[src/rtl/conv_2d_coef_loader_if.sv]
`default_nettype none
// ============================================================================
// Module   : axi4_lite_if
// Purpose  : AXI4-Lite bundle (32-bit address, 32-bit data) with master and
//            slave views. Used by conv_2d_coef_loader to reach conv_2d_csr.
// Ports    : none; signals are grouped per AXI channel (AW, W, B, AR, R).
// Revision : 1.0 - initial release
// ============================================================================
interface axi4_lite_if;
    // Write address channel
    logic        awvalid;
    logic        awready;
    logic [31:0] awaddr;
    logic [2:0]  awprot;
    // Write data channel
    logic        wvalid;
    logic        wready;
    logic [31:0] wdata;
    logic [3:0]  wstrb;
    // Write response channel
    logic        bvalid;
    logic        bready;
    logic [1:0]  bresp;
    // Read address channel
    logic        arvalid;
    logic        arready;
    logic [31:0] araddr;
    logic [2:0]  arprot;
    // Read data channel
    logic        rvalid;
    logic        rready;
    logic [31:0] rdata;
    logic [1:0]  rresp;

    modport master (
        output awvalid, awaddr, awprot, wvalid, wdata, wstrb, bready,
               arvalid, araddr, arprot, rready,
        input  awready, wready, bvalid, bresp, arready, rvalid, rdata, rresp
    );

    modport slave (
        input  awvalid, awaddr, awprot, wvalid, wdata, wstrb, bready,
               arvalid, araddr, arprot, rready,
        output awready, wready, bvalid, bresp, arready, rvalid, rdata, rresp
    );
endinterface
`default_nettype wire

[src/rtl/conv_2d_coef_loader.sv]
`default_nettype none
// ============================================================================
// Module   : conv_2d_coef_loader
// Purpose  : AXI4-Lite master that turns each accepted (index, value)
//            coefficient into four CSR writes on conv_2d_csr:
//            COEF_NUM, COEF_VAL, WR_STB=1, WR_STB=0.
// Ports    : clk_i, rst_n_i (async, active-low)
//            coef_valid_i / coef_ready_o / coef_num_i / coef_val_i : input
//              coefficient handshake
//            busy_o    : write sequence in progress
//            err_o     : sticky, set by any non-OKAY write response
//            err_clr_i : synchronous clear of err_o (a new error wins)
//            csr_o     : AXI4-Lite master port (read channel tied off)
// Revision : 1.0 - initial release
// ============================================================================
module conv_2d_coef_loader #(
    parameter logic [31:0] BASE_ADDR = 32'h0000_0000
) (
    input  logic        clk_i,
    input  logic        rst_n_i,
    input  logic        coef_valid_i,
    output logic        coef_ready_o,
    input  logic [5:0]  coef_num_i,
    input  logic [15:0] coef_val_i,
    output logic        busy_o,
    output logic        err_o,
    input  logic        err_clr_i,
    axi4_lite_if.master csr_o
);

    // conv_2d_csr register indices (word offsets from BASE_ADDR)
    localparam logic [1:0] c_WR_STB_CR   = 2'd0;
    localparam logic [1:0] c_COEF_NUM_CR = 2'd1;
    localparam logic [1:0] c_COEF_VAL_CR = 2'd2;

    localparam logic [1:0] c_ST_IDLE      = 2'd0;
    localparam logic [1:0] c_ST_ADDR_DATA = 2'd1;
    localparam logic [1:0] c_ST_WAIT_B    = 2'd2;

    localparam logic [1:0] c_STEP_LAST = 2'd3;

    logic [1:0]  r_state,   w_state_nxt;
    logic [1:0]  r_step,    w_step_nxt;
    logic [5:0]  r_num,     w_num_nxt;
    logic [15:0] r_val,     w_val_nxt;
    logic        r_awvalid, w_awvalid_nxt;
    logic        r_wvalid,  w_wvalid_nxt;
    logic [31:0] r_awaddr,  w_awaddr_nxt;
    logic [31:0] r_wdata,   w_wdata_nxt;
    logic [3:0]  r_wstrb,   w_wstrb_nxt;
    logic        r_err,     w_err_nxt;

    logic        w_launch;
    logic        w_aw_hs;
    logic        w_w_hs;
    logic        w_b_err;

    // Payload of the write about to be launched: step 0 out of IDLE using the
    // live inputs, otherwise the step following the one just completed.
    logic [1:0]  w_ld_step;
    logic [5:0]  w_ld_num;
    logic [15:0] w_ld_val;
    logic [1:0]  w_ld_reg;
    logic [31:0] w_ld_addr;
    logic [31:0] w_ld_data;
    logic [3:0]  w_ld_strb;

    assign w_ld_step = (r_state == c_ST_IDLE) ? 2'd0 : (r_step + 2'd1);
    assign w_ld_num  = (r_state == c_ST_IDLE) ? coef_num_i : r_num;
    assign w_ld_val  = (r_state == c_ST_IDLE) ? coef_val_i : r_val;

    always_comb begin
        w_ld_reg  = c_WR_STB_CR;
        w_ld_data = 32'd0;
        w_ld_strb = 4'b0001;
        case (w_ld_step)
            2'd0: begin
                w_ld_reg  = c_COEF_NUM_CR;
                w_ld_data = {26'd0, w_ld_num};
            end
            2'd1: begin
                w_ld_reg  = c_COEF_VAL_CR;
                w_ld_data = {16'd0, w_ld_val};
                w_ld_strb = 4'b0011;
            end
            2'd2:    w_ld_data = 32'd1;
            default: w_ld_data = 32'd0;
        endcase
    end

    assign w_ld_addr = BASE_ADDR + {28'd0, w_ld_reg, 2'b00};

    assign w_aw_hs = r_awvalid && csr_o.awready;
    assign w_w_hs  = r_wvalid  && csr_o.wready;
    assign w_b_err = (r_state == c_ST_WAIT_B) && csr_o.bvalid && (csr_o.bresp != 2'b00);

    // Next-state logic. AW and W are launched together and retired
    // independently; WAIT_B is entered only once both have handshaken, which
    // keeps exactly one write outstanding.
    always_comb begin
        w_state_nxt   = r_state;
        w_step_nxt    = r_step;
        w_num_nxt     = r_num;
        w_val_nxt     = r_val;
        w_awvalid_nxt = r_awvalid;
        w_wvalid_nxt  = r_wvalid;
        w_awaddr_nxt  = r_awaddr;
        w_wdata_nxt   = r_wdata;
        w_wstrb_nxt   = r_wstrb;
        w_launch      = 1'b0;

        case (r_state)
            c_ST_IDLE: begin
                if (coef_valid_i) begin
                    w_num_nxt   = coef_num_i;
                    w_val_nxt   = coef_val_i;
                    w_step_nxt  = 2'd0;
                    w_launch    = 1'b1;
                    w_state_nxt = c_ST_ADDR_DATA;
                end
            end
            c_ST_ADDR_DATA: begin
                if (w_aw_hs) w_awvalid_nxt = 1'b0;
                if (w_w_hs)  w_wvalid_nxt  = 1'b0;
                if (!w_awvalid_nxt && !w_wvalid_nxt) w_state_nxt = c_ST_WAIT_B;
            end
            c_ST_WAIT_B: begin
                if (csr_o.bvalid) begin
                    if (r_step == c_STEP_LAST) begin
                        w_state_nxt = c_ST_IDLE;
                    end else begin
                        w_step_nxt  = r_step + 2'd1;
                        w_launch    = 1'b1;
                        w_state_nxt = c_ST_ADDR_DATA;
                    end
                end
            end
            default: w_state_nxt = c_ST_IDLE;
        endcase

        if (w_launch) begin
            w_awvalid_nxt = 1'b1;
            w_wvalid_nxt  = 1'b1;
            w_awaddr_nxt  = w_ld_addr;
            w_wdata_nxt   = w_ld_data;
            w_wstrb_nxt   = w_ld_strb;
        end
    end

    // A new error in the same cycle as a clear keeps the flag set.
    assign w_err_nxt = w_b_err | (r_err & ~err_clr_i);

    always_ff @(posedge clk_i or negedge rst_n_i) begin
        if (!rst_n_i) begin
            r_state   <= c_ST_IDLE;
            r_step    <= 2'd0;
            r_num     <= 6'd0;
            r_val     <= 16'd0;
            r_awvalid <= 1'b0;
            r_wvalid  <= 1'b0;
            r_awaddr  <= 32'd0;
            r_wdata   <= 32'd0;
            r_wstrb   <= 4'd0;
            r_err     <= 1'b0;
        end else begin
            r_state   <= w_state_nxt;
            r_step    <= w_step_nxt;
            r_num     <= w_num_nxt;
            r_val     <= w_val_nxt;
            r_awvalid <= w_awvalid_nxt;
            r_wvalid  <= w_wvalid_nxt;
            r_awaddr  <= w_awaddr_nxt;
            r_wdata   <= w_wdata_nxt;
            r_wstrb   <= w_wstrb_nxt;
            r_err     <= w_err_nxt;
        end
    end

    assign coef_ready_o = (r_state == c_ST_IDLE);
    assign busy_o       = (r_state != c_ST_IDLE);
    assign err_o        = r_err;

    assign csr_o.awvalid = r_awvalid;
    assign csr_o.awaddr  = r_awaddr;
    assign csr_o.awprot  = 3'd0;
    assign csr_o.wvalid  = r_wvalid;
    assign csr_o.wdata   = r_wdata;
    assign csr_o.wstrb   = r_wstrb;
    assign csr_o.bready  = (r_state == c_ST_WAIT_B);

    // Write-only master: the read channel is permanently idle.
    assign csr_o.arvalid = 1'b0;
    assign csr_o.araddr  = 32'd0;
    assign csr_o.arprot  = 3'd0;
    assign csr_o.rready  = 1'b1;

    logic w_unused_rd;
    assign w_unused_rd = &{1'b0, csr_o.arready, csr_o.rvalid, csr_o.rdata, csr_o.rresp};

endmodule
`default_nettype wire

[src/flat_wrapper.sv]
// flat-port wrapper written by rule: the top's interface ports become plain ports
module conv_2d_coef_loader_flat 
#(
    parameter logic [31:0] BASE_ADDR = 32'h0000_0000
)
  (clk_i, rst_n_i, coef_valid_i, coef_ready_o, coef_num_i, coef_val_i, busy_o, err_o, err_clr_i, csr_o_awvalid, csr_o_awaddr, csr_o_awprot, csr_o_wvalid, csr_o_wdata, csr_o_wstrb, csr_o_bready, csr_o_arvalid, csr_o_araddr, csr_o_arprot, csr_o_rready, csr_o_awready, csr_o_wready, csr_o_bvalid, csr_o_bresp, csr_o_arready, csr_o_rvalid, csr_o_rdata, csr_o_rresp);
  axi4_lite_if csr_o_i ();
  input  logic clk_i;
  input  logic rst_n_i;
  input  logic coef_valid_i;
  output logic coef_ready_o;
  input  logic [5:0] coef_num_i;
  input  logic [15:0] coef_val_i;
  output logic busy_o;
  output logic err_o;
  input  logic err_clr_i;
  output wire logic [$bits(csr_o_i.awvalid)-1:0] csr_o_awvalid;
  output wire logic [$bits(csr_o_i.awaddr)-1:0] csr_o_awaddr;
  output wire logic [$bits(csr_o_i.awprot)-1:0] csr_o_awprot;
  output wire logic [$bits(csr_o_i.wvalid)-1:0] csr_o_wvalid;
  output wire logic [$bits(csr_o_i.wdata)-1:0] csr_o_wdata;
  output wire logic [$bits(csr_o_i.wstrb)-1:0] csr_o_wstrb;
  output wire logic [$bits(csr_o_i.bready)-1:0] csr_o_bready;
  output wire logic [$bits(csr_o_i.arvalid)-1:0] csr_o_arvalid;
  output wire logic [$bits(csr_o_i.araddr)-1:0] csr_o_araddr;
  output wire logic [$bits(csr_o_i.arprot)-1:0] csr_o_arprot;
  output wire logic [$bits(csr_o_i.rready)-1:0] csr_o_rready;
  input wire logic [$bits(csr_o_i.awready)-1:0] csr_o_awready;
  input wire logic [$bits(csr_o_i.wready)-1:0] csr_o_wready;
  input wire logic [$bits(csr_o_i.bvalid)-1:0] csr_o_bvalid;
  input wire logic [$bits(csr_o_i.bresp)-1:0] csr_o_bresp;
  input wire logic [$bits(csr_o_i.arready)-1:0] csr_o_arready;
  input wire logic [$bits(csr_o_i.rvalid)-1:0] csr_o_rvalid;
  input wire logic [$bits(csr_o_i.rdata)-1:0] csr_o_rdata;
  input wire logic [$bits(csr_o_i.rresp)-1:0] csr_o_rresp;
  assign csr_o_awvalid = csr_o_i.awvalid;
  assign csr_o_awaddr = csr_o_i.awaddr;
  assign csr_o_awprot = csr_o_i.awprot;
  assign csr_o_wvalid = csr_o_i.wvalid;
  assign csr_o_wdata = csr_o_i.wdata;
  assign csr_o_wstrb = csr_o_i.wstrb;
  assign csr_o_bready = csr_o_i.bready;
  assign csr_o_arvalid = csr_o_i.arvalid;
  assign csr_o_araddr = csr_o_i.araddr;
  assign csr_o_arprot = csr_o_i.arprot;
  assign csr_o_rready = csr_o_i.rready;
  assign csr_o_i.awready = csr_o_awready;
  assign csr_o_i.wready = csr_o_wready;
  assign csr_o_i.bvalid = csr_o_bvalid;
  assign csr_o_i.bresp = csr_o_bresp;
  assign csr_o_i.arready = csr_o_arready;
  assign csr_o_i.rvalid = csr_o_rvalid;
  assign csr_o_i.rdata = csr_o_rdata;
  assign csr_o_i.rresp = csr_o_rresp;
  conv_2d_coef_loader #(.BASE_ADDR(BASE_ADDR)) u_core (.clk_i(clk_i), .rst_n_i(rst_n_i), .coef_valid_i(coef_valid_i), .coef_ready_o(coef_ready_o), .coef_num_i(coef_num_i), .coef_val_i(coef_val_i), .busy_o(busy_o), .err_o(err_o), .err_clr_i(err_clr_i), .csr_o(csr_o_i));
endmodule
[config.mk]
export PLATFORM = asap7
export DESIGN_NAME = conv_2d_coef_loader_flat
export DESIGN_NICKNAME = d
export VERILOG_FILES = /design/src/rtl/conv_2d_coef_loader_if.sv /design/src/rtl/conv_2d_coef_loader.sv /design/src/flat_wrapper.sv
export SDC_FILE = /design/constraint.sdc
export NUM_CORES = 1
export LEC_CHECK = 0
export BUFFER_PORTS_ARGS = -buffer_cell BUFx2_ASAP7_75t_R
export CAP_MARGIN = 20
export CORE_MARGIN = 1
export CORE_UTILIZATION = 46
export CORNER = BC
export DETAILED_ROUTE_END_ITERATION = 8
export HOLD_SLACK_MARGIN = 5.0
export PLACE_DENSITY = 0.86
export RECOVER_POWER = 25
export SETUP_SLACK_MARGIN = 10.0
export SLEW_MARGIN = 20
export SYNTH_ARGS = -nofsm -noshare
export SYNTH_HDL_FRONTEND = slang
export SYNTH_SLANG_ARGS = --single-unit
[constraint.sdc]
# times in ps, capacitances in fF
create_clock -name clk_i -period 210 [get_ports clk_i]
set_input_delay 21 -clock clk_i [delete_from_list [all_inputs] [get_ports clk_i]]
set_output_delay 21 -clock clk_i [all_outputs]
set_load 0.5 [all_outputs]
==> results of run 1 <==
## placed cells by master (no fill, tap or decap), drive strengths merged
master	synthesis	layout
BUF	101	121
TIELO	1	87
TIEHI	1	49
DFFASRHQN	48	48
INV	36	39
AO21	30	30
NOR2	21	21
OAI22	11	11
AND2	9	9
NAND2	7	7
OR4	6	6
OR3	5	5
OA211	5	5
AOI22	5	5
AO32	3	3
OA21	3	3
OAI21	2	2
OR2	1	1
AND3	1	1
AO22	1	1
AND4	1	1
## metrics by stage
step	std cells	setup WS [ps]	power (uW)
after floorplan	432	35.6	1250
after global placement	458	21.9	1320
after detailed placement	458	20.1	1340
after CTS	520	14.5	1520
after global routing	521	11.6	1580
final	521	14.7	1530
## sequential cells by signal, summed over array words and instances (netlist names)
register,count
u_core.csr_o.awaddr,2
u_core.r_num,6
u_core.csr_o.wdata,16
u_core.csr_o.awvalid,1
u_core.r_val,16
u_core.r_step,2
u_core.csr_o.wvalid,1
u_core.err_o,1
u_core.r_state,2
u_core.csr_o.wstrb,1
## synth_stat cells
cell type / n / share of area [%]
BUFx4f_ASAP7_75t_R: 1 / 0.30
NOR2x1_ASAP7_75t_R: 21 / 4.7
AO32x1_ASAP7_75t_R: 3 / 0.89
INVx4_ASAP7_75t_R: 1 / 0.22
DFFASRHQNx1_ASAP7_75t_R: 48 / 46
OAI21x1_ASAP7_75t_R: 2 / 0.60
OR4x1_ASAP7_75t_R: 6 / 1.6
AO22x1_ASAP7_75t_R: 1 / 0.34
BUFx3_ASAP7_75t_R: 1 / 0.22
OA211x2_ASAP7_75t_R: 5 / 1.5
BUFx2_ASAP7_75t_R: 95 / 18
OAI22x1_ASAP7_75t_R: 11 / 4.1
AND4x1_ASAP7_75t_R: 1 / 0.26
AND3x1_ASAP7_75t_R: 1 / 0.22
TIELOx1_ASAP7_75t_R: 1 / 0.11
AOI22x1_ASAP7_75t_R: 5 / 1.9
NAND2x1_ASAP7_75t_R: 5 / 1.1
OR3x1_ASAP7_75t_R: 5 / 1.1
AND2x2_ASAP7_75t_R: 8 / 1.8
AO21x1_ASAP7_75t_R: 30 / 6.7
AND2x4_ASAP7_75t_R: 1 / 0.37
INVx1_ASAP7_75t_R: 35 / 3.9
OA21x2_ASAP7_75t_R: 3 / 0.78
TIEHIx1_ASAP7_75t_R: 1 / 0.11
BUFx12f_ASAP7_75t_R: 2 / 1.3
OR2x2_ASAP7_75t_R: 1 / 0.22
BUFx6f_ASAP7_75t_R: 2 / 0.74
NAND2x2_ASAP7_75t_R: 2 / 0.74
## path summary, 6_finish.rpt
path	startpoint	end	slack, ps	depth (start not counted)
setup / recovery	u_core.r_step[1]	u_core.csr_o.wdata[12]	15	4
hold / removal	rst_n_i	u_core.csr_o.wdata[11]	3	1
setup reg to reg	u_core.r_step[1]	u_core.csr_o.wdata[12]	15	4
hold reg to reg	u_core.csr_o.wdata[5]	u_core.csr_o.wdata[5]	38	1
max in group asynchronous	rst_n_i	u_core.r_num[2]	172	1
min in group clk_i	csr_o_awready	u_core.r_state[0]	8	4
## cells by family (layout without fill, tap and decap cells)
kind of cell           Yosys count  count (layout)
AO/OA/AOI/OAI                   60              60
flip-flops                      48              48
AND/OR/NAND/NOR                 51              51
buffers and inverters          137             160
other                            2             136
## cell type report
type,instances,area [um^2],area share (%)
clock inverter,3,0.262,0.544
inverter,36,1.62,3.35
tie,136,5.95,12.3
multi-input combinational,111,11.3,23.4
timing repair buffer,116,8.66,17.9
tap,66,1.92,3.99
sequential,48,18.2,37.7
clock buffer,5,0.365,0.755
## layer usage
metal  wire length [um]  vias up  part of all wire, %  global-route usage [%]
M1                    -     1038                    -                       -
M2                  237     1389                   30                    14.3
M3                  353      251                   45                    14.6
M4                  132       76                   17                    4.74
M5                   61        0                  7.8                    3.22
M6                    0        0                    0                       0
M7                    0        -                    0                       0
## critical path: cells and delay by family, from the launching register on
| family | cells | cell delay, ps |
|---|---|---|
| AO/OA/AOI/OAI | 1 | 21 |
| AND/OR/NAND/NOR | 2 | 81 |
| flip-flops | 1 | 54 |
| buffers and inverters | 1 | 20 |
## what timing repair did
action                                  in CTS  in global routing
endpoints found under the setup margin       0                  2
setup buffers                                0                  1
hold buffers                                54                  0
hold endpoints to repair                    35                  0
## power breakdown
part           internal (uW)  switching (uW)
Combinational            351             332
Sequential               544             138
Clock                   43.4             120
==> impl_summary.md, run 1 <==
Run status
The flow ran to the end, and the final reports show no timing, DRC or antenna violations.

Synth
For this run, the number of Yosys warnings is 1. The post-synthesis share of cell area spent on xor and xnor gates is 0%. The number of standard cells after synthesis is 298. The combinational family with the most area after synthesis is buffers and inverters. The average cell area after synthesis is 0.131 um^2.

The count of different cell masters after synthesis is 28. In this run, synthesis produced a sequential element count of 48. The synthesized netlist devotes 16.8% of its cell area to compound gates.

Summing the areas of all and, or, nand and nor instances in the mapped netlist gives 12.1% of the synthesized area. Of the synthesized area, sequential elements account for 46.5%. The post-synthesis cell area is 39.1 um^2.

Of the total synthesized cell area, the portion taken by full adders, half adders and majority gates is 0%.

GRT
Entering global routing, the biggest net connects 49 pins. The first global-routing pass estimated 1.23 mm of wire. In the global route stage, overall resource usage came out at 7.48%.

The number of global-route vias before repair is 2776. Global routing finished with a remaining overflow of 0.

Drt
Dividing the detail-routed wire length by the instance count gives 1.50 um. The total wire length is 784 um. The post-route DRC violation count is 0. The number of design-rule violations left by the first detailed-router iteration is 65. The length of the first detailed-routing pass in iterations is 2. The mean number of vias per cell is 5.29. Once detail routing completed, the nets flagged for antenna violations numbered 0.

The routed layout has 2754 vias.

Critical path
The data required time at the worst endpoint is 239 ps. The critical path's largest stage delay is 65 ps. The worst setup path is captured at a flop. The critical path in this run is classified as reg -> reg. The worst setup path is launched from a flop. The arrival time at the worst endpoint is 224 ps. The largest driver fanout on the critical path is 11. The largest individual stage delay along the critical path comes from the cell OR4x1_ASAP7_75t_R.

The signal on the critical path passes through BUFx3 > NAND2x1 > OR4x1 > OAI22x1.

Clocking
The clock buffer count from CTS is 5. The clock net in this run drives a total of 48 sinks. The clock-pin slew on the worst setup and hold paths is 36 ps. Clock latency on the worst-skew pair, taken at its later pin, is 43 ps. The TritonCTS clock tree is built. In this run the deepest clock path goes through 2 buffers. The number of H-tree levels is 2. In this run, post-CTS repair resized a total of 0 instances. In this run the clock root is driven by a BUFx2_ASAP7_75t_R.

Timing
Setup violations remaining at the end of the flow were counted as 0. The maximum clock frequency is 5120 MHz. Setup repair after global routing left no endpoint under its margin. The worst slew slack as a fraction of its limit is 52.0%. The final critical path takes up 93.0% of the cycle. The tightest hold path in the finished design has a slack of 3.25 ps.

The hold violation total from the final report is 0. The transition at the pin with the smallest max-transition slack is 154 ps. Adding up every negative setup slack in the final design gives 0 ps. The number of slew-limit violations in the final report is 0. Clock skew on the completed layout was measured at 5.49 ps.

The shortest clock period the worst path allows after layout is 195 ps.

Final layout
The number of fill cells in the layout is 460. From synthesis to final layout, the design area changed by 23.3%. After routing the design area is 48.3 um^2. The number of nets in the final layout is 521.

The number of diodes added for antenna fixing is 0. The share of cells above drive strength 1 is 31.9%. Measured on the finished design, the core utilization comes to 59.0%.

Die
The effective utilization at floorplan is 47.9%. The die span in x is 11.2 um. The die footprint is 126 um^2. The count of boundary I/O pins is 181. After floorplanning, the core was sized to cover 81.8 um^2.

The floorplan step set the die height to 11.2 um. Row generation in the floorplan step produced 33 rows.

Pwr
The worst-case IR drop observed on VDD is 8780 uV. The standby leakage power is 0.0196 uW. In this run the power density over the cells is 31600 nW/um^2.

Hold path
In this run the worst hold path is classified as in -> async.

Placement
The placed wire-length estimate is 584 um. The instance area after placement is 43.6 um^2. The routability-driven placement congestion ratio is 0.513. The number of port buffers is 56.

Run
Across the run, the number of max-cap violations was 0.
No activity file was read; power rests on OpenSTA's default activity.
==> inputs of run 2 (changes only) <==
PLACE_DENSITY = 0.95   (was 0.86)
==> run 2 against run 1 <==
  * The run now ends with negative hold slack unresolved
  * First-iteration DRC count is 25% higher
  * Combinational power hardly changed
  * Final cell count is 0.19% higher
  * Design area hardly changed
  * Via count hardly changed
  * Global-route usage is 0.41 points higher
  * Clock skew is 1.2 ps lower
  * Utilization hardly changed
  * Clock power hardly changed
  * Count of clock-buffer cells in the layout stayed put
  * Critical path depth stayed put
  * Largest cell class unchanged
==> impl_summary.md, run 2 (synthesized netlist as in run 1, its figures left out) <==
Run status
The run finished, with violations left. The checks that failed: negative hold slack.

GRT
The global routing usage on M2 is 15.3%. The most used routing layer is M3. The number of global-route vias before repair is 2871. The pin count of the biggest net entering global routing is 49. Across every metal layer, demand over resource in global routing totals 7.89%. The M3 layer usage reported by global route is 15.7%. The wire length of the first global-routing pass is 1.29 mm. The M4 track demand over resource in global routing is 4.16%. The total overflow left after global routing is 0.

Drt
The mean number of vias per cell is 5.27. Summing over every cut layer, the via total after detailed routing is 2752. After detailed routing, the wire length on M2 is 234 um. Dividing the detail-routed wire length by the instance count gives 1.51 um.

Detailed routing placed a total of 100 um of wire on M4. For this run, design rule violations remaining after detail routing come to 0. In this run the remaining antenna-violating nets after routing total 0.

The total wire length is 789 um. The detailed router finished its first iteration with 81 violations. The wire length on M3 is 383 um.

Before antenna repair, the detailed router went through 3 iterations.

Critical path
In this run the worst setup path begins at u_core.r_state[1]. The cell type group with the largest total delay on the critical path is flip-flops. Traced cell by cell, the critical path runs through INVx1 > BUFx3 > AND2x2 > BUFx2. The setup path with the least slack is of type reg -> out. The worst setup slack for register-to-register paths is 20 ps. The worst setup path is captured at an output port. STA puts the critical path data required time at 189 ps.

The worst reg-to-reg path cell count is 4. The termination of the worst setup path is csr_o_bready. The startpoint identified for the worst register-to-register timing path is u_core.r_step[1]. The endpoint identified for the worst register-to-register timing path is u_core.csr_o.wdata[9]. For the worst setup path, the data arrival time is 169 ps. The startpoint type of the worst setup path is a flop.

On the worst path, the slowest cell contributes a delay of 59 ps. The sum of buffers and inverters on the critical path is 3. Along the worst path, the maximum fanout reaches 7. Counting buffers and inverters, the worst setup path is 4 cells deep.

The critical path's slowest cell is DFFASRHQNx1_ASAP7_75t_R.

Final layout
The number of diodes added for antenna fixing is 0. After the flow finishes, the layout carries non-filler instances totaling 522. The leading cell type in the layout, fill and taps excluded is BUFx2_ASAP7_75t_R. The finished cells cover 48.3 um^2. The area overhead of the layout relative to synthesis is 23.3%. The number of nets in the final layout is 522. The top cell types in the final layout, fill and taps aside, are BUFx2_ASAP7_75t_R (115), TIELOx1_ASAP7_75t_R (87), TIEHIx1_ASAP7_75t_R (49).

Of the cells placed in the final design, the portion with a size suffix greater than 1 is 32.0%.

Clocking
CTS built an H-tree with a depth of 2. Post-CTS timing repair inserted 0 buffers for setup. After clock tree synthesis, the clock-pin slew on the worst setup and hold paths is 34 ps.

The number of hold buffers added after CTS was 54. No sink is reached through more buffers than the 2 on the longest clock path. The post-cts resize count is 0. The TritonCTS clock tree is built. The buffer cell driving the clock tree root is BUFx2_ASAP7_75t_R. The worst-skew pair later-pin latency is 43 ps.

The number of clock sinks is 48. Buffers inserted during clock tree synthesis total 5.

Pwr
Across the VDD grid, the largest voltage drop is 8630 uV. The proportion of power drawn by flip-flops and latches is 44.3%. The internal power is 935 uW. For this design the ratio of total power to cell area is 31600 nW/um^2. The clock network burns 11.0% of the power.

The analysis attributes to cell leakage a power of 0.0195 uW. Summed over all nets, the switching power comes to 591 uW. The power share of the combinational group is 44.8%. In this run switching power makes up 38.7% of total power.

Die
After floorplanning, the core was sized to cover 81.8 um^2. The number of placement rows is 33. The count of boundary I/O pins is 181. The effective utilization at floorplan is 47.9%.

In this run the vertical extent of the chip is 11.2 um. The die span in x is 11.2 um. The floorplan step defined a die boundary enclosing 126 um^2.

Run
The tool flagged a number of max-cap violations equal to 0.

Timing
The clock tree skew after final layout is 4.29 ps. Setup repair after global routing left no endpoint under its margin. Measured against its own limit, the worst slew margin works out to 45.4%. For the pin with the worst max-slew slack, the measured transition is 175 ps. The number of slew-limit violations in the final report was 0.

The accumulated negative setup slack is 0 ps. Static timing analysis puts the maximum clock frequency at 5270 MHz. In the finished design, the share of the clock period the worst path needs comes to 90.4%. The hold violation total from the final report came to 8. Setup violations remaining at the end of the flow were counted as 0. The tightest hold path in the finished design has a slack of -1.33 ps. The shortest clock period the worst path allows after layout is 190 ps.

Placement
Routability-driven placement finished with a final weighted congestion of 0.509. The instance area after placement is 43.7 um^2. The number of port buffers is 56. The number of placed instances, taps included, is 460. The placed wire-length estimate is 588 um.

Hold path
The worst hold path belongs to the class in -> async.
run 2: cell type report:
cell class	instances	area, um^2
Fill cell	447	33.5
Sequential cell	48	18.2
Multi-Input combinational cell	111	11.3
Timing Repair Buffer	117	8.63
Tie cell	136	5.95
Tap cell	66	1.92
Inverter	36	1.62
Clock buffer	5	0.365
Clock inverter	3	0.277
run 2: layer usage:
layer / vias up / part of all wire (%)
M4: 85 / 13
M7: - / 0
M3: 221 / 49
M5: 0 / 9.0
M1: 1040 / -
M6: 0 / 0
M2: 1406 / 30
run 2: how the worst min path moves through the flow:
stage | to | slack [ps] | depth (start not counted)
6_report | u_core.csr_o.awaddr[3] | -1 | 1
5_1_grt | u_core.r_state[0] | 6 | 4
4_1_cts | u_core.csr_o.awaddr[3] | 6 | 1
3_5_place_dp | u_core.r_val[4] | 36 | 2
3_3_place_gp | u_core.r_val[3] | 36 | 2
2_1_floorplan | u_core.csr_o.awaddr[2] | 4 | 0
run 2: metrics by stage:
step | util (%) | total power [uW] | hold WS [ps] | worst slack [ps]
after floorplan | - | 1250 | 4.10 | 35.6
after global placement | 53.4 | 1330 | 35.7 | 28.5
after detailed placement | 53.4 | 1340 | 35.8 | 27.0
after CTS | 59.0 | 1530 | 5.74 | 19.7
after global routing | 59.0 | 1590 | 5.56 | 13.1
final | 59.0 | 1530 | -1.33 | 20.2
run 2: power groups by stage:
stage          clock network (uW)  registers (uW)  logic, uW
6_report                      167             676        684
5_1_grt                       181             687        725
4_1_cts                       170             676        684
3_5_place_dp                    0             686        655
3_3_place_gp                    0             683        642
2_1_floorplan                   0             672        580
==> inputs of run 3 (changes only) <==
==> constraint.sdc (replaced) <==
# times in ps, capacitances in fF
create_clock -name clk_i -period 210 [get_ports clk_i]
set_input_delay 10.5 -clock clk_i [delete_from_list [all_inputs] [get_ports clk_i]]
set_output_delay 10.5 -clock clk_i [all_outputs]
set_load 0.5 [all_outputs]
==> run 3 against run 2 <==
  * The run now ends clean
  * Clock skew is 0.55 ps higher
  * Total power increased by 7.1%
  * Global-route usage rose by 0.25 points
  * Maximum frequency fell by 1.2%
  * Final cell count rose by 5.6%
  * Sequential power is essentially flat
  * Via count grew 6.7%
  * Clock power hardly changed
  * Count of clock-buffer cells in the layout is the same
  * Largest power group unchanged
  * Highest routed layer unchanged
==> impl_summary.md, run 3 (synthesized netlist as in run 1, its figures left out) <==
Pwr
The worst vdd rail ir drop is 9180 uV. Cell internal power was estimated by the tool at 1010 uW. In this run, flip-flops and latches consume 41.4% of the power. The switching fraction of total power is 38.0%. Dividing total power by cell area gives a power density of 32400 nW/um^2. For this design the total switching power over the nets is 621 uW. For this design the static power due to leakage is 0.0208 uW.

Combinational logic is responsible for 48.3% of the overall power. Of the total power, the clock network draws 10.3%.

Critical path
The signal on the critical path passes through BUFx3 > AND3x1 > BUFx4f > AO21x1 > BUFx2. The startpoint type of the worst setup path is a flop. The setup path with the least slack is of type reg -> reg. The slowest stage of the critical path is the DFFASRHQNx1_ASAP7_75t_R cell. Among cell families on the critical path, the largest total delay comes from buffers and inverters. Of all nets on the critical path, the largest fanout is 25. On the worst path, the slowest cell contributes a delay of 56 ps. The arrival time at the worst endpoint is 223 ps. For the worst setup path, the data required time is 241 ps.

Together, buffers and inverters on the worst path number 3. The endpoint type of the worst setup path is a flop.

Timing
Measured against its own limit, the worst slew margin works out to 48.2%. The number of slew-limit violations in the final report is 0. Setup violations remaining at the end of the flow were counted as 0. For the final database, setup skew stands at 4.84 ps.

In the finished design, the share of the clock period the worst path needs comes to 91.5%. The maximum clock frequency is 5200 MHz. The transition at the pin with the smallest max-transition slack is 166 ps. The shortest clock period the worst path allows after layout is 192 ps.

Adding up every negative setup slack in the final design gives 0 ps. The hold violation total from the final report is 0. Setup repair after global routing left no endpoint under its margin.

Drt
The final antenna-violating net count is 0. The average wire length per cell after detail routing is 1.50 um. The post-route DRC violation count is 0. The routed layout has 2936 vias. The total wire length is 827 um. The length of the first detailed-routing pass in iterations is 3.

The number of design-rule violations left by the first detailed-router iteration is 53. After detailed routing, the number of vias per cell comes to 5.33.

Die
The count of boundary I/O pins is 181. The area of the placeable core is 81.8 um^2. The floorplan step defined a die boundary enclosing 126 um^2. The number of placement rows is 33. For this configuration, the core starts out at a cell density of 47.9%.

From left edge to right edge, the die measures 11.2 um. The overall die height is 11.2 um.

GRT
The pin count of the biggest net entering global routing is 49. The global router's overall resource usage is 8.14%. The number of global-route vias before repair is 2991. The first global-routing pass estimated 1.33 mm of wire. Summed over all layers, the global routing overflow is 0.

Final layout
Once layout is complete, the cells apart from fillers number 551. The share of cells above drive strength 1 is 36.1%. The number of diodes added for antenna fixing is 0. The top cell types in the final layout, fill and taps aside, are BUFx2_ASAP7_75t_R (144), TIELOx1_ASAP7_75t_R (87), TIEHIx1_ASAP7_75t_R (49). The leading cell type in the layout, fill and taps excluded is BUFx2_ASAP7_75t_R. Cells fill 61.6% of the core in the end. The net count of the finished layout is 551. Relative to the synthesized area, the layout overhead comes to 28.8%.

Run status
The flow ran to the end, and the final reports show no timing, DRC or antenna violations.

Placement
The number of port buffers is 56. The routability-driven placement congestion ratio is 0.509. The placed wire-length estimate is 588 um.

Once placement completed, the tool counted placed cells totaling 460.

Clocking
The number of clock buffers added by TritonCTS is 5. The clock-pin slew on the worst setup and hold paths is 35 ps. The number of H-tree levels is 2. In this run the deepest clock path goes through 2 buffers. TritonCTS built the clock tree. The tree built by TritonCTS fans out to 48 sinks.

The worst-skew pair later-pin latency is 44 ps. CTS placed an instance of BUFx2_ASAP7_75t_R at the clock tree root.

Run
The number of maximum-capacitance constraint violations is 0.

Hold path
The classification of the worst-slack hold path is in -> async.
run 3: cell count changes in the layout (fill, tap and decap cells not counted):
cell / delta
BUFx4f_ASAP7_75t_R: +1
BUFx2_ASAP7_75t_R: +29
BUFx3_ASAP7_75t_R: -1
run 3: through the flow:
stage / worst slack [ps] / hold slack [ps] / instance area (um^2) / power (uW)
global route: 14.8 / 5.49 / 50.4 / 1700
floorplan: 35.6 / -6.40 / 45.0 / 1250
finish: 17.8 / 1.03 / 50.4 / 1630
global placement: 28.5 / 25.2 / 43.7 / 1330
detailed placement: 27.0 / 25.3 / 43.7 / 1340
CTS: 20.1 / 5.52 / 50.2 / 1630
run 3: layout make-up:
cell class | instances | area, um^2
timing repair buffer | 146 | 10.8
fill | 457 | 31.4
clock inverter | 3 | 0.277
tie | 136 | 5.95
inverter | 36 | 1.62
clock buffer | 5 | 0.365
tap | 66 | 1.92
multi-input combinational | 111 | 11.3
sequential | 48 | 18.2
run 3: power groups by stage:
stage | registers (uW) | clock network (uW) | logic [uW]
after CTS | 676 | 170 | 782
after global routing | 688 | 182 | 832
after global placement | 683 | 0 | 642
after detailed placement | 686 | 0 | 655
after floorplan | 672 | 0 | 580
final | 676 | 169 | 789
run 3: path summary, 6_finish.rpt:
check | startpoint | endpoint | slack [ps] | cells after the start
min in group clk_i | coef_num_i[0] | u_core.csr_o.wdata[0] | 7 | 5
max in group asynchronous | rst_n_i | u_core.r_num[2] | 170 | 2
hold / removal | rst_n_i | u_core.csr_o.awaddr[3] | 1 | 2
setup reg to reg | u_core.r_state[0] | u_core.r_val[12] | 18 | 5
setup / recovery | u_core.r_state[0] | u_core.r_val[12] | 18 | 5
hold reg to reg | u_core.r_val[10] | u_core.csr_o.wdata[10] | 34 | 1
run 3: per-layer routing:
metal | wire length, um | track usage, % | vias up | share of wire (%)
M7 | 0 | 0 | - | 0
M6 | 0 | 0 | 0 | 0
M5 | 69 | 3.69 | 0 | 8.3
M4 | 112 | 4.23 | 83 | 14
M3 | 399 | 16.6 | 254 | 48
M2 | 246 | 15.6 | 1501 | 30
M1 | - | - | 1098 | -
run 3: worst reg2reg max path: stages (launching register included):
cell	delay, ps
DFFASRHQNx1_ASAP7_75t_R	56
BUFx3_ASAP7_75t_R	26
AND3x1_ASAP7_75t_R	26
BUFx4f_ASAP7_75t_R	25
AO21x1_ASAP7_75t_R	34
BUFx2_ASAP7_75t_R	13
run 3: timing repair:
action | CTS | global route
setup buffers | 0 | 0
endpoints found under the hold margin | 83 | 2
resized for setup | 0 | 1
hold buffers | 81 | 2
setup endpoints to repair | 0 | 2
